==> src/rtl/rv_muldiv_unit.sv <==
// rv_muldiv_unit: iterative RV32M multiply/divide unit (shift-add multiply, restoring divide).
// Define MULDIV_FAST_MUL_EN to compute multiplies with one combinational product instead of iterating.
module rv_muldiv_unit #(
   parameter int XLEN = 32
) (
   input  logic            clk,
   input  logic            rst_n,
   input  logic            start,
   input  logic [2:0]      funct3,
   input  logic [XLEN-1:0] a,
   input  logic [XLEN-1:0] b,
   output logic            busy,
   output logic            done,
   output logic [XLEN-1:0] result
);
   localparam int CW = $clog2(XLEN);
   localparam logic [XLEN-1:0] INT_MIN = {1'b1, {(XLEN-1){1'b0}}};

   typedef enum logic [1:0] {S_IDLE, S_RUN, S_FIX, S_DONE} state_t;

   state_t            state_q, state_d;
   logic [CW-1:0]     cnt_q, cnt_d;
   logic [2:0]        op_q, op_d;
   logic              sign_a_q, sign_a_d;
   logic              sign_b_q, sign_b_d;
   logic              special_q, special_d;
   logic              fast_q, fast_d;
   logic [XLEN-1:0]   mag_a_q, mag_a_d;
   logic [XLEN-1:0]   mag_b_q, mag_b_d;
   logic [2*XLEN-1:0] acc_q, acc_d;
   logic              busy_q, busy_d;
   logic              done_q, done_d;
   logic [XLEN-1:0]   result_q, result_d;

   logic              a_signed, b_signed, in_sign_a, in_sign_b;
   logic              is_div, div_zero, div_ovf, fast_req;
   logic [XLEN-1:0]   in_mag_a, in_mag_b, special_val;
   logic [XLEN:0]     mul_sum, div_shift, div_diff;
   logic [2*XLEN-1:0] fast_prod, prod, prod_s;
   logic [XLEN-1:0]   quo_s, rem_s, fix_val;

`ifdef MULDIV_FAST_MUL_EN
   assign fast_req  = 1'b1;
   assign fast_prod = {{XLEN{1'b0}}, mag_a_q} * {{XLEN{1'b0}}, mag_b_q};
`else
   assign fast_req  = 1'b0;
   assign fast_prod = '0;
`endif

   // Operand decode at issue: signedness, magnitudes and the results that bypass iteration.
   always_comb begin
      a_signed    = (funct3 == 3'b001) || (funct3 == 3'b010) || (funct3 == 3'b100) || (funct3 == 3'b110);
      b_signed    = (funct3 == 3'b001) || (funct3 == 3'b100) || (funct3 == 3'b110);
      in_sign_a   = a_signed & a[XLEN-1];
      in_sign_b   = b_signed & b[XLEN-1];
      in_mag_a    = in_sign_a ? -a : a;
      in_mag_b    = in_sign_b ? -b : b;
      is_div      = funct3[2];
      div_zero    = is_div && (b == '0);
      div_ovf     = is_div && !funct3[0] && (a == INT_MIN) && (b == '1);
      special_val = div_zero ? (funct3[1] ? a : '1) : (funct3[1] ? '0 : INT_MIN);
   end

   // Datapath: multiply keeps the multiplier in acc low half; divide keeps remainder:quotient in acc.
   always_comb begin
      mul_sum   = {1'b0, acc_q[2*XLEN-1:XLEN]} + (acc_q[0] ? {1'b0, mag_a_q} : '0);
      div_shift = acc_q[2*XLEN-1:XLEN-1];
      div_diff  = div_shift - {1'b0, mag_b_q};
      prod      = fast_q ? fast_prod : acc_q;
      prod_s    = (sign_a_q ^ sign_b_q) ? -prod : prod;
      quo_s     = (sign_a_q ^ sign_b_q) ? -acc_q[XLEN-1:0] : acc_q[XLEN-1:0];
      rem_s     = sign_a_q ? -acc_q[2*XLEN-1:XLEN] : acc_q[2*XLEN-1:XLEN];
      if (special_q)
         fix_val = acc_q[XLEN-1:0];
      else if (!op_q[2])
         fix_val = (op_q[1:0] == 2'b00) ? prod_s[XLEN-1:0] : prod_s[2*XLEN-1:XLEN];
      else
         fix_val = op_q[1] ? rem_s : quo_s;
   end

   always_comb begin
      state_d   = state_q;
      cnt_d     = cnt_q;
      op_d      = op_q;
      sign_a_d  = sign_a_q;
      sign_b_d  = sign_b_q;
      special_d = special_q;
      fast_d    = fast_q;
      mag_a_d   = mag_a_q;
      mag_b_d   = mag_b_q;
      acc_d     = acc_q;
      result_d  = result_q;
      case (state_q)
         S_IDLE, S_DONE: begin
            state_d = S_IDLE;
            if (start) begin
               op_d      = funct3;
               sign_a_d  = in_sign_a;
               sign_b_d  = in_sign_b;
               mag_a_d   = in_mag_a;
               mag_b_d   = in_mag_b;
               special_d = div_zero || div_ovf;
               fast_d    = fast_req && !is_div;
               cnt_d     = '0;
               if (div_zero || div_ovf)
                  acc_d = {{XLEN{1'b0}}, special_val};
               else if (is_div)
                  acc_d = {{XLEN{1'b0}}, in_mag_a};
               else
                  acc_d = {{XLEN{1'b0}}, in_mag_b};
               state_d = (div_zero || div_ovf || (fast_req && !is_div)) ? S_FIX : S_RUN;
            end
         end
         S_RUN: begin
            if (op_q[2])
               acc_d = div_diff[XLEN] ? {div_shift[XLEN-1:0], acc_q[XLEN-2:0], 1'b0}
                                      : {div_diff[XLEN-1:0], acc_q[XLEN-2:0], 1'b1};
            else
               acc_d = {mul_sum, acc_q[XLEN-1:1]};
            cnt_d = cnt_q + 1'b1;
            if (cnt_q == CW'(XLEN-1))
               state_d = S_FIX;
         end
         S_FIX: begin
            result_d = fix_val;
            state_d  = S_DONE;
         end
         default: state_d = S_IDLE;
      endcase
      busy_d = (state_d == S_RUN) || (state_d == S_FIX);
      done_d = (state_d == S_DONE);
   end

   always_ff @(posedge clk or negedge rst_n) begin
      if (!rst_n) begin
         state_q   <= S_IDLE;
         cnt_q     <= '0;
         op_q      <= '0;
         sign_a_q  <= 1'b0;
         sign_b_q  <= 1'b0;
         special_q <= 1'b0;
         fast_q    <= 1'b0;
         mag_a_q   <= '0;
         mag_b_q   <= '0;
         acc_q     <= '0;
         busy_q    <= 1'b0;
         done_q    <= 1'b0;
         result_q  <= '0;
      end else begin
         state_q   <= state_d;
         cnt_q     <= cnt_d;
         op_q      <= op_d;
         sign_a_q  <= sign_a_d;
         sign_b_q  <= sign_b_d;
         special_q <= special_d;
         fast_q    <= fast_d;
         mag_a_q   <= mag_a_d;
         mag_b_q   <= mag_b_d;
         acc_q     <= acc_d;
         busy_q    <= busy_d;
         done_q    <= done_d;
         result_q  <= result_d;
      end
   end

   assign busy   = busy_q;
   assign done   = done_q;
   assign result = result_q;

endmodule

==> config.mk <==
export PLATFORM = ihp-sg13g2
export DESIGN_NAME = rv_muldiv_unit
export DESIGN_NICKNAME = d
export VERILOG_FILES = /design/src/rtl/rv_muldiv_unit.sv
export SDC_FILE = /design/constraint.sdc
export NUM_CORES = 1
export LEC_CHECK = 0
export ABC_CLOCK_PERIOD_IN_PS = 2700
export BUFFER_PORTS_ARGS = -buffer_cell sg13g2_buf_2
export CAP_MARGIN = 20
export CELL_PAD_IN_SITES_DETAIL_PLACEMENT = 1
export CELL_PAD_IN_SITES_GLOBAL_PLACEMENT = 1
export CORE_MARGIN = 25
export CORE_UTILIZATION = 44
export CTS_BUF_LIST = sg13g2_buf_8
export DETAILED_ROUTE_END_ITERATION = 10
export GPL_TIMING_DRIVEN = 0
export PLACE_DENSITY = 0.81
export SLEW_MARGIN = 10
export SYNTH_ARGS = -nofsm -noshare
export SYNTH_HDL_FRONTEND = slang
export SYNTH_SLANG_ARGS = --single-unit
export TNS_END_PERCENT = 50
==> constraint.sdc <==
create_clock -name clk -period 2.7 [get_ports clk]
set_input_delay 0.405 -clock clk [delete_from_list [all_inputs] [get_ports clk]]
set_output_delay 0.405 -clock clk [all_outputs]
set_load 0.02 [all_outputs]
==> results by group, run 1 <==
Clock network
  • Cts bufs inserted: 49
  • CTS tree: built
  • Clk pin slew, worst setup/hold paths: 0.03 ns
  • Clock Latency Late Sink: 0.34 ns
  • Clock sink total: 175
  • H-Tree Depth: 5
  • Root buffer cell: buf_8
  • Hold-fix buffers, CTS: 0
  • CTS Buffer Depth: 3

Routing
  • Routed wl Metal3: 54400 µm
  • Post-DRT Antenna Nets: 0
  • Initial DRT Pass Iterations: 5
  • Wire length per cell: 41.6 µm
  • Initial DRC count: 2544
  • Metal4 WL: 16200 µm
  • Residual DRC: 0
  • Final wirelength: 126000 µm
  • Metal2 wire length: 54400 µm
  • Drt via density: 7.28
  • Vias: 22148

Synthesis
  • Distinct cells, synth: 38
  • Syn_area_per_cell: 12.5 µm²
  • Area share of the largest cell type after synthesis: 26.6%
  • Ys Warns: 1
  • Post-synth top flop: dfrbpq_1
  • Post-synthesis sequential area ratio: 26.6%
  • Flops & latches, synth: 175
  • Syn_nets: 2644
  • Largest area contributor in the netlist: dfrbpq_1
  • Post-synth top cells: o21ai_1, nand2_1, buf_1, xnor2_1, nor2_1
  • Cell with the most instances after synthesis: o21ai_1
  • Post-Synthesis Cells: 2574
  • Mapped Area: 0.0322 mm²
  • Area contributors post-synth: dfrbpq_1, o21ai_1, xnor2_1

Outcome
  • Outcome: finished with violations
  • Violated checks: max-fanout violations, negative setup slack

Worst hold path
  • Min-delay worst type: reg2reg

Run
  • Max-Cap Viols: 0

STA
  • Pins over their fanout limit: 1
  • Clk_skew: 0.0126 ns
  • Fin crit share: 103%
  • Fin. Hold Viols: 0
  • Worst setup margin: -0.0719 ns
  • Count of final setup violators: 4
  • Rel. slew slack: 81.4%
  • Worst-Margin Slew: 0.468 ns
  • Max frequency: 361 MHz
  • Unrepaired setup endpoints after global routing: true
  • Fin. max-slew vios: 0
  • Clock period minus final worst setup slack: 2.77 ns

Setup path
  • CP Max Fanout: 8
  • Worst path required time: 2.88 ns
  • Crit end category: flop
  • Arr. time, crit path: 2.96 ns
  • Crit start category: input port
  • Worst Setup Path Type: in2reg

Global route
  • Initial antenna violation count: 0
  • Total track usage: 15.6%
  • Largest net degree at the start of global routing: 17
  • Global-route wire length before repair: 177000 µm
  • Total gr overflow: 0
  • Vias in the first global route: 21031

Cells and area
  • Cell area after layout: 0.0380 mm²
  • Fraction of layout cells with a size suffix above 1: 12.6%
  • Final nets: 3098
  • # fillers: 5358
  • Area of the multi-input gates: 0.0202 mm²
  • Layout area overhead: 18.0%
  • Ant. Diodes: 0
  • Register Area: 0.00859 mm²

Place
  • HPWL after DPL: 100000 µm
  • Placed cell area: 0.0342 mm²
  • Routability congestion estimate from global placement: 0.568
  • I/O Buffers: 68

Floorplanning
  • Initial Util: 44.5%
  • Die X-Extent: 321 µm
  • Core Region: 0.0724 mm²
  • I/O Pins: 104
  • # Taps: 0
  • DIE HEIGHT: 321 µm
  • Die ar.: 0.103 mm²
  • Cell Rows: 71

Power and ir drop
  • Max VDD drop: 8.30 mV
  • Total power: 24100 µW
  • PwrDens: 635 mW/mm²
  • Leak: 2.04 µW
==> kinds of logic (layout without fill, tap and decap cells) <==
family,after synthesis,in the layout,synth area share (%)
AND/OR/NAND/NOR,937,937,25.1
AO/OA/AOI/OAI,709,709,22.3
buffers and inverters,449,916,11.8
XOR/XNOR,264,264,11.9
flip-flops,175,175,26.6
multiplexers,40,40,2.25
==> per-layer routing <==
layer	vias to the layer above	share of wire [%]	GRT usage, %
Metal2	10577	43	35.7
Metal5	-	1.2	0.250
Metal1	9780	-	-
Metal4	121	13	3.36
Metal3	1670	43	24.4
==> where the power goes <==
group          internal, µW  switching, µW
combinational          6230           9840
clock                  1350            916
sequential             5390            405
==> cells in the final DEF, fill, tap and decap left out, types with 10 or more instances in the layout <==
master,netlist,layout
a21o_1,34,32
a21oi_2,4,11
nor2_1,190,169
nor3_2,1,14
buf_8,16,105
nand2b_1,82,77
nor2_2,2,23
dfrbpq_1,175,165
xnor2_1,197,197
nor4_1,14,10
or2_1,24,24
nand2_1,307,296
nor3_1,60,47
buf_2,45,120
a221oi_1,94,94
inv_1,94,104
nand2_2,0,11
nor4_2,7,11
xor2_1,67,67
or4_1,16,16
buf_1,260,526
and2_1,50,49
nand3_1,58,58
a22oi_1,55,55
mux2_1,40,38
o21ai_1,341,341
buf_16,4,14
and3_1,19,17
a21oi_1,181,174
nand4_1,30,30
dfrbpq_2,0,10
buf_4,28,40
nor2b_1,37,36
nand3b_1,22,22
==> critical path: stages <==
cell and delay [ns]:
buf_1 0.07, inv_1 0.09, buf_1 0.21, o21ai_1 0.28
and2_1 0.15, buf_1 0.08, buf_1 0.17, buf_1 0.22
buf_1 0.22, o21ai_1 0.10, xor2_1 0.28, and2_1 0.17
a21oi_1 0.05, a221oi_1 0.35, a221oi_1 0.12
==> final timing paths <==
| kind | from | end | slack [ns] | depth (start not counted) |
|---|---|---|---|---|
| worst max-delay path | funct3[2] | acc_q[18]$_DFFE_PN0P_ | -0.07 | 15 |
| worst min-delay path | result[15]$_DFFE_PN0P_ | result[15]$_DFFE_PN0P_ | 0.29 | 2 |
| worst max register to register | acc_q[0]$_DFFE_PN0P_ | acc_q[58]$_DFFE_PN0P_ | 0.03 | 17 |
| worst min register to register | result[15]$_DFFE_PN0P_ | result[15]$_DFFE_PN0P_ | 0.29 | 2 |
| max in group asynchronous | rst_n | mag_b_q[26]$_DFFE_PN0P_ | 0.97 | 6 |
| min in group asynchronous | rst_n | mag_b_q[3]$_DFFE_PN0P_ | 0.59 | 2 |
==> per-stage QoR <==
| step | setup WS, ns | util, % | std cells | TNS (ns) | hold WS [ns] |
|---|---|---|---|---|---|
| floorplan | 0.193 | - | 2574 | 0 | 0.263 |
| global placement | -0.611 | 45.3 | 2642 | -54.12 | 0.278 |
| detailed placement | -1.98 | 47.3 | 2838 | -93.59 | 0.280 |
| CTS | -0.0847 | 51.0 | 2997 | -0.125 | 0.265 |
| global route | -0.0988 | 52.5 | 3041 | -1.78 | 0.252 |
| finish | -0.0719 | 52.5 | 3041 | -0.105 | 0.287 |
==> flip-flops by register name, indices dropped and copies added (netlist names), 2 cells and up <==
| signal | flops |
|---|---|
| mag_b_q | 32 |
| mag_a_q | 32 |
| cnt_q | 5 |
| state_q | 2 |
| op_q | 3 |
| result | 32 |
| acc_q | 64 |
==> repair_timing <==
action	in CTS	in global routing
gates resized for setup	132	135
cloned	0	0
setup endpoints to repair	138	136
setup buffers	104	90
pin swaps	57	103
==> area by class of cell <==
class	instances	share of cell area (%)
Clock inverter	15	0.215
Inverter	96	1.45
Timing Repair Buffer	434	11.0
Sequential cell	175	22.6
Multi-Input combinational cell	1950	53.1
Buffer	322	8.60
Clock buffer	49	3.04
(Power assumes the default switching activity.)
==> run 2: changes to the inputs <==
--- a/config.mk
+++ b/config.mk
@@ -10,7 +10,6 @@
 export CAP_MARGIN = 20
 export CELL_PAD_IN_SITES_DETAIL_PLACEMENT = 1
 export CELL_PAD_IN_SITES_GLOBAL_PLACEMENT = 1
-export CORE_MARGIN = 25
 export CORE_UTILIZATION = 44
 export CTS_BUF_LIST = sg13g2_buf_8
 export DETAILED_ROUTE_END_ITERATION = 10
==> results by group, run 2 (synthesis gave the netlist of run 1 again) <==
Global route
  • Vias in the first global route: 20601 (-2.0%)
  • Initial antenna violation count: 0 (unchanged)
  • Total gr overflow: 0 (unchanged)
  • Largest net degree at the start of global routing: 17 (unchanged)
  • Total track usage: 16.7% (+1.2 points)
  • Global-route wire length before repair: 173000 µm (-2.2%)

Cells and area
  • # fillers: 5369 (+0.21%)
  • Ant. Diodes: 0 (unchanged)
  • Layout area overhead: 17.7%
  • Max reg flops: 64 (unchanged)
  • Commonest non-fill, non-tap cell in the layout: buf_1
  • Largest reg by FF count: acc_q
  • Fraction of layout cells with a size suffix above 1: 12.8% (+0.25 points)
  • Commonest non-fill, non-tap cells in the layout: buf_1, o21ai_1, nand2_1
  • Final nets: 3062 (-1.2%)

Outcome
  • Violated checks: max-fanout violations, negative setup slack
  • Outcome: finished with violations

Clock network
  • Cts bufs inserted: 49 (unchanged)
  • CTS tree: built
  • Clock sink total: 175 (unchanged)
  • Clock Latency Late Sink: 0.33 ns (about the same)
  • CTS Buffer Depth: 3 (unchanged)
  • Root buffer cell: buf_8
  • Clk pin slew, worst setup/hold paths: 0.03 ns (about the same)
  • H-Tree Depth: 5 (unchanged)

Setup path
  • Worst setup path endpoint: acc_q[24]$_DFFE_PN0P_
  • R2r endpoint: result[18]$_DFFE_PN0P_
  • Worst Setup Path Type: in2reg
  • R2R depth: 13 (-4)
  • Arr. time, crit path: 2.89 ns (-0.07 ns)
  • Crit start category: input port
  • Critical path, cell by cell: buf_16 -> nor4_2 -> nand4_1 -> or2_1 -> nor3_2 -> nand3_1 -> buf_4 -> or3_1 -> buf_8 -> or3_1 -> buf_8 -> nor4_2 -> buf_16 -> nor2_2 -> buf_8 -> buf_16 -> buf_1 -> a221oi_1 -> a221oi_1
  • Reg2reg start: sign_a_q$_DFFE_PN0P_
  • Worst path required time: 2.89 ns (about the same)
  • Crit end category: flop
  • CP startpoint: b[3]
  • CP Max Fanout: 8 (unchanged)
  • CP max-delay cell: a221oi_1
  • Crit-path max cell delay: 0.30 ns (-0.05 ns)
  • Reg2reg setup slack: 0.05 ns (+0.02 ns)

Floorplanning
  • Die X-Extent: 306 µm (-4.7%)
  • Core Region: 0.0725 mm² (+0.18%)
  • Initial Util: 44.4% (-0.079 points)
  • I/O Pins: 104 (unchanged)
  • DIE HEIGHT: 306 µm (-4.7%)
  • Die ar.: 0.0934 mm² (-9.1%)
  • Cell Rows: 71 (unchanged)
  • # Taps: 0 (unchanged)

Place
  • I/O Buffers: 68 (unchanged)
  • HPWL after DPL: 99200 µm (-1.0%)
  • Routability congestion estimate from global placement: 0.572 (+0.76%)
  • Worst slack at placement: -1.99 ns (-0.00753 ns)

STA
  • Fin crit share: 100% (-2.6 points)
  • Setup TNS: -0.00296 ns (+0.102 ns)
  • Fin. Hold Viols: 0 (unchanged)
  • Clk_skew: 0.0151 ns (+0.00254 ns)
  • Clock period minus final worst setup slack: 2.70 ns (-0.0689 ns)
  • Unrepaired setup endpoints after global routing: true
  • Hold WS: 0.291 ns (+0.00462 ns)
  • Rel. slew slack: 82.6% (+1.2 points)
  • Fin. max-slew vios: 0 (unchanged)
  • Worst-Margin Slew: 0.437 ns (-0.0307 ns)
  • Max frequency: 370 MHz (+2.6%)
  • Pins over their fanout limit: 1 (unchanged)
  • Worst setup margin: -0.00296 ns (+0.0689 ns)
  • Count of final setup violators: 1 (-3)

Routing
  • Initial DRC count: 2272 (-11%)
  • Drt via density: 7.32 (+0.51%)
  • Initial DRT Pass Iterations: 5 (unchanged)
  • Residual DRC: 0 (unchanged)
  • Vias: 21998 (-0.68%)
  • Final wirelength: 124000 µm (-1.8%)
  • Post-DRT Antenna Nets: 0 (unchanged)
  • Wire length per cell: 41.3 µm (-0.66%)

Power and ir drop
  • Clock Power Share: 9.5% (about the same)
  • Logic pwr share: 66.5% (about the same)
  • Seq pwr share: 24.0% (about the same)
  • PwrDens: 633 mW/mm² (-0.40%)
  • Total power: 24000 µW (-0.69%)
  • Internal Power: 12900 µW (-0.52%)
  • Sw Pwr: 11100 µW (-0.89%)
  • Sw Ratio: 46.2% (-0.093 points)
  • Max VDD drop: 13.7 mV (+65%)
  • Leak: 2.06 µW (+1.2%)

Worst hold path
  • Min-delay worst type: reg2reg

Run
  • Max-Cap Viols: 0 (unchanged)
run 2: how the worst min path moves through the flow:
stage	start	to	slack (ns)	cells after the start
floorplan	mag_b_q[27]$_DFFE_PN0P_	mag_b_q[27]$_DFFE_PN0P_	0.26	2
global placement	mag_b_q[27]$_DFFE_PN0P_	mag_b_q[27]$_DFFE_PN0P_	0.28	2
detailed placement	mag_b_q[27]$_DFFE_PN0P_	mag_b_q[27]$_DFFE_PN0P_	0.28	2
CTS	a[0]	mag_a_q[0]$_DFFE_PN0P_	0.27	2
global route	a[0]	mag_a_q[0]$_DFFE_PN0P_	0.25	2
finish	mag_b_q[27]$_DFFE_PN0P_	mag_b_q[27]$_DFFE_PN0P_	0.29	2
run 2: power by group through the flow:
stage               Clock (µW)  Combinational, µW  Sequential, µW
CTS                       2250              14600            5660
finish                    2270              15900            5760
global route              2370              17000            5830
floorplan                    0               8990            5730
global placement             0              12500            5670
detailed placement           0              13900            5690
run 2: critical path: cells and delay by family:
family / cells / cell delay, ns
AO/OA/AOI/OAI: 2 / 0.42
buffers and inverters: 8 / 0.73
AND/OR/NAND/NOR: 9 / 1.34
run 2: cell type report:
class	count	area [µm²]	share of cell area (%)
plain buffers	321	3330	8.79
clock buffers	49	1160	3.05
clock inverters	15	81.6	0.215
inverters	96	537	1.42
multi-input cells	1950	20200	53.2
flip-flops and latches	175	8580	22.7
repair buffers	399	4020	10.6
run 2: what timing repair did:
item                                    CTS  global route
resized for setup                       116           156
hold buffers                              0             0
setup buffers                            76            75
pin swaps                                52            88
gates cloned                              0             0
endpoints found under the setup margin  129           141
run 2: per-stage QoR:
stage / instance area [µm²] / cells / utilization, %
after floorplan: 32200 / 2574 / -
after global placement: 32800 / 2642 / 45.3
after detailed placement: 34200 / 2837 / 47.2
after CTS: 36600 / 2969 / 50.5
after global routing: 37900 / 3005 / 52.2
final: 37900 / 3005 / 52.2
run 2: routing by layer:
| layer | track usage (%) | routed length (µm) | up-vias |
|---|---|---|---|
| Metal1 | - | - | 9708 |
| Metal2 | 38.9 | 53600 | 10583 |
| Metal3 | 26.1 | 53400 | 1621 |
| Metal4 | 2.93 | 15600 | 86 |
| Metal5 | 0.422 | 1490 | - |
==> run 3: changes to the inputs <==
--- a/config.mk
+++ b/config.mk
@@ -10,11 +10,11 @@
 export CAP_MARGIN = 20
 export CELL_PAD_IN_SITES_DETAIL_PLACEMENT = 1
 export CELL_PAD_IN_SITES_GLOBAL_PLACEMENT = 1
-export CORE_UTILIZATION = 44
+export CORE_UTILIZATION = 50
 export CTS_BUF_LIST = sg13g2_buf_8
 export DETAILED_ROUTE_END_ITERATION = 10
 export GPL_TIMING_DRIVEN = 0
-export PLACE_DENSITY = 0.81
+export PLACE_DENSITY = 0.9
 export SLEW_MARGIN = 10
 export SYNTH_ARGS = -nofsm -noshare
 export SYNTH_HDL_FRONTEND = slang
==> results by group, run 3 (synthesis gave the netlist of run 1 again) <==
Floorplanning
  • Core Region: 0.0632 mm² (-13%)
  • DIE HEIGHT: 289 µm (-5.5%)
  • # Taps: 0 (unchanged)
  • I/O Pins: 104 (unchanged)
  • Die X-Extent: 289 µm (-5.5%)
  • Initial Util: 50.9% (+6.5 points)
  • Die ar.: 0.0834 mm² (-11%)
  • Cell Rows: 66 (-7.0%)

STA
  • Clock period minus final worst setup slack: 2.99 ns (+0.282 ns)
  • Clk_skew: 0.0212 ns (+0.00605 ns)
  • Worst-Margin Slew: 0.491 ns (+0.0541 ns)
  • Count of final setup violators: 77 (+76)
  • Unrepaired setup endpoints after global routing: true
  • Setup TNS: -7.75 ns (-7.75 ns)
  • Fin. Hold Viols: 0 (unchanged)
  • Worst setup margin: -0.285 ns (-0.282 ns)
  • Max frequency: 335 MHz (-9.5%)
  • Rel. slew slack: 80.4% (-2.2 points)
  • Pins over their fanout limit: 1 (unchanged)
  • Fin. max-slew vios: 0 (unchanged)
  • Fin crit share: 111% (+10 points)

Cells and area
  • Commonest non-fill, non-tap cells in the layout: buf_1, o21ai_1, nand2_1
  • Commonest non-fill, non-tap cell in the layout: buf_1
  • Ant. Diodes: 0 (unchanged)
  • Layout Cells excl Fill: 3028 (+0.77%)
  • Largest reg by FF count: acc_q
  • Final nets: 3085 (+0.75%)
  • Layout area overhead: 18.7%
  • Max reg flops: 64 (unchanged)
  • Post-Route Utilization: 60.4% (+8.2 points)
  • Fraction of layout cells with a size suffix above 1: 12.5% (-0.36 points)

Setup path
  • Worst path required time: 2.89 ns (about the same)
  • Reg2reg setup slack: -0.29 ns (-0.34 ns)
  • R2r endpoint: acc_q[36]$_DFFE_PN0P_
  • CP Max Fanout: 6 (-2)
  • Crit end category: flop
  • Crit start category: flop
  • R2R depth: 19 (+6)
  • Reg2reg start: acc_q[31]$_DFFE_PN0P_
  • Worst Setup Path Type: reg2reg
  • Arr. time, crit path: 3.18 ns (+0.29 ns)

Clock network
  • CTS Buffer Depth: 3 (unchanged)
  • CTS tree: built
  • Root buffer cell: buf_8
  • Clk pin slew, worst setup/hold paths: 0.04 ns (about the same)
  • Cts bufs inserted: 49 (unchanged)
  • Clock sink total: 175 (unchanged)
  • H-Tree Depth: 5 (unchanged)
  • Clock Latency Late Sink: 0.34 ns (about the same)

Place
  • Routability congestion estimate from global placement: 0.576 (+0.73%)
  • HPWL after DPL: 96900 µm (-2.4%)
  • Placed cell count: 2837 (unchanged)
  • I/O Buffers: 68 (unchanged)

Routing
  • Final wirelength: 142000 µm (+14%)
  • Wire length per cell: 46.8 µm (+13%)
  • Initial DRC count: 3416 (+50%)
  • Initial DRT Pass Iterations: 6 (+1)
  • Post-DRT Antenna Nets: 0 (unchanged)
  • Residual DRC: 0 (unchanged)
  • Drt via density: 8.05 (+9.9%)
  • Vias: 24370 (+11%)

Worst hold path
  • WHS Endpoint: mag_a_q[0]$_DFFE_PN0P_
  • Hold Startpoint: a[0]
  • Min-delay worst type: in2reg
  • Hold Crit Depth: 2 (unchanged)

Outcome
  • Violated checks: max-fanout violations, negative setup slack
  • Outcome: finished with violations

Power and ir drop
  • Max VDD drop: 13.8 mV (+0.61%)
  • Leak: 1.43 µW (-31%)
  • PwrDens: 665 mW/mm² (+5.1%)
  • Total power: 25400 µW (+6.0%)

Global route
  • Largest net degree at the start of global routing: 17 (unchanged)
  • Total gr overflow: 0 (unchanged)
  • Vias in the first global route: 20852 (+1.2%)
  • Total track usage: 18.8% (+2.1 points)
  • Global-route wire length before repair: 175000 µm (+1.4%)
  • Initial antenna violation count: 0 (unchanged)

Run
  • Max-Cap Viols: 0 (unchanged)
-- run 3: cell count changes in the layout (fill, tap and decap cells not counted), sizes merged --
cell,delta
buf,+23
-- run 3: metal layers --
metal / wire length [µm] / GRT usage [%] / up-vias
Metal1: - / - / 9738
Metal2: 55200 / 43.2 / 11551
Metal3: 55900 / 28.3 / 2785
Metal4: 27700 / 4.87 / 296
Metal5: 2990 / 0.829 / -
-- run 3: metrics by stage --
stage | instance area (µm²) | hold slack, ns | worst slack (ns)
6_report | 38200 | 0.292 | -0.285
5_1_grt | 38200 | 0.241 | -0.343
4_1_cts | 36500 | 0.253 | -0.00967
3_5_place_dp | 34200 | 0.284 | -2.01
3_3_place_gp | 32800 | 0.281 | -0.502
2_1_floorplan | 32200 | 0.263 | 0.193
-- run 3: critical path, cell delays in order, from the launching register on --
cell and delay, ns:
dfrbpq_1 0.21, buf_4 0.12, nand2b_2 0.15, a221oi_1 0.22, a21o_1 0.21, buf_8 0.11, nor3_2 0.06, nor3_2 0.18
o21ai_1 0.12, buf_2 0.12, a21oi_2 0.08, a221oi_1 0.11, buf_1 0.10, nor3_2 0.14, xnor2_1 0.19, buf_8 0.14
buf_8 0.11, nand3b_1 0.18, xor2_1 0.16, o21ai_1 0.11
-- run 3: worst max path at each step --
stage	slack, ns	startpoint	depth (start not counted)	end
global placement	-0.50	b[0]	17	acc_q[14]$_DFFE_PN0P_
detailed placement	-2.01	acc_q[0]$_DFFE_PN0P_	21	acc_q[41]$_DFFE_PN0P_
finish	-0.29	acc_q[31]$_DFFE_PN0P_	19	acc_q[36]$_DFFE_PN0P_
floorplan	0.19	b[1]	19	acc_q[1]$_DFFE_PN0P_
global route	-0.34	acc_q[31]$_DFFE_PN0P_	20	acc_q[39]$_DFFE_PN0P_
CTS	-0.01	b[3]	25	acc_q[16]$_DFFE_PN0P_
-- run 3: timing repair --
item	CTS	global route
gates resized for setup	118	149
endpoints found under the setup margin	131	139
pin swaps	47	107
setup buffers	60	98
hold buffers	0	0
hold endpoints to repair	0	0
-- run 3: power by group --
part / switching (µW) / internal [µW]
clock: 1000 / 1350
combinational: 10900 / 6370
sequential: 428 / 5380
total: 12300 / 13100
-- run 3: layout make-up --
type / count / area (µm²)
Sequential cell: 175 / 8590
Multi-Input combinational cell: 1950 / 20200
Buffer: 328 / 3560
Clock inverter: 15 / 81.6
Timing Repair Buffer: 415 / 4120
Inverter: 96 / 548
Clock buffer: 49 / 1160
Fill cell: 4632 / 25000
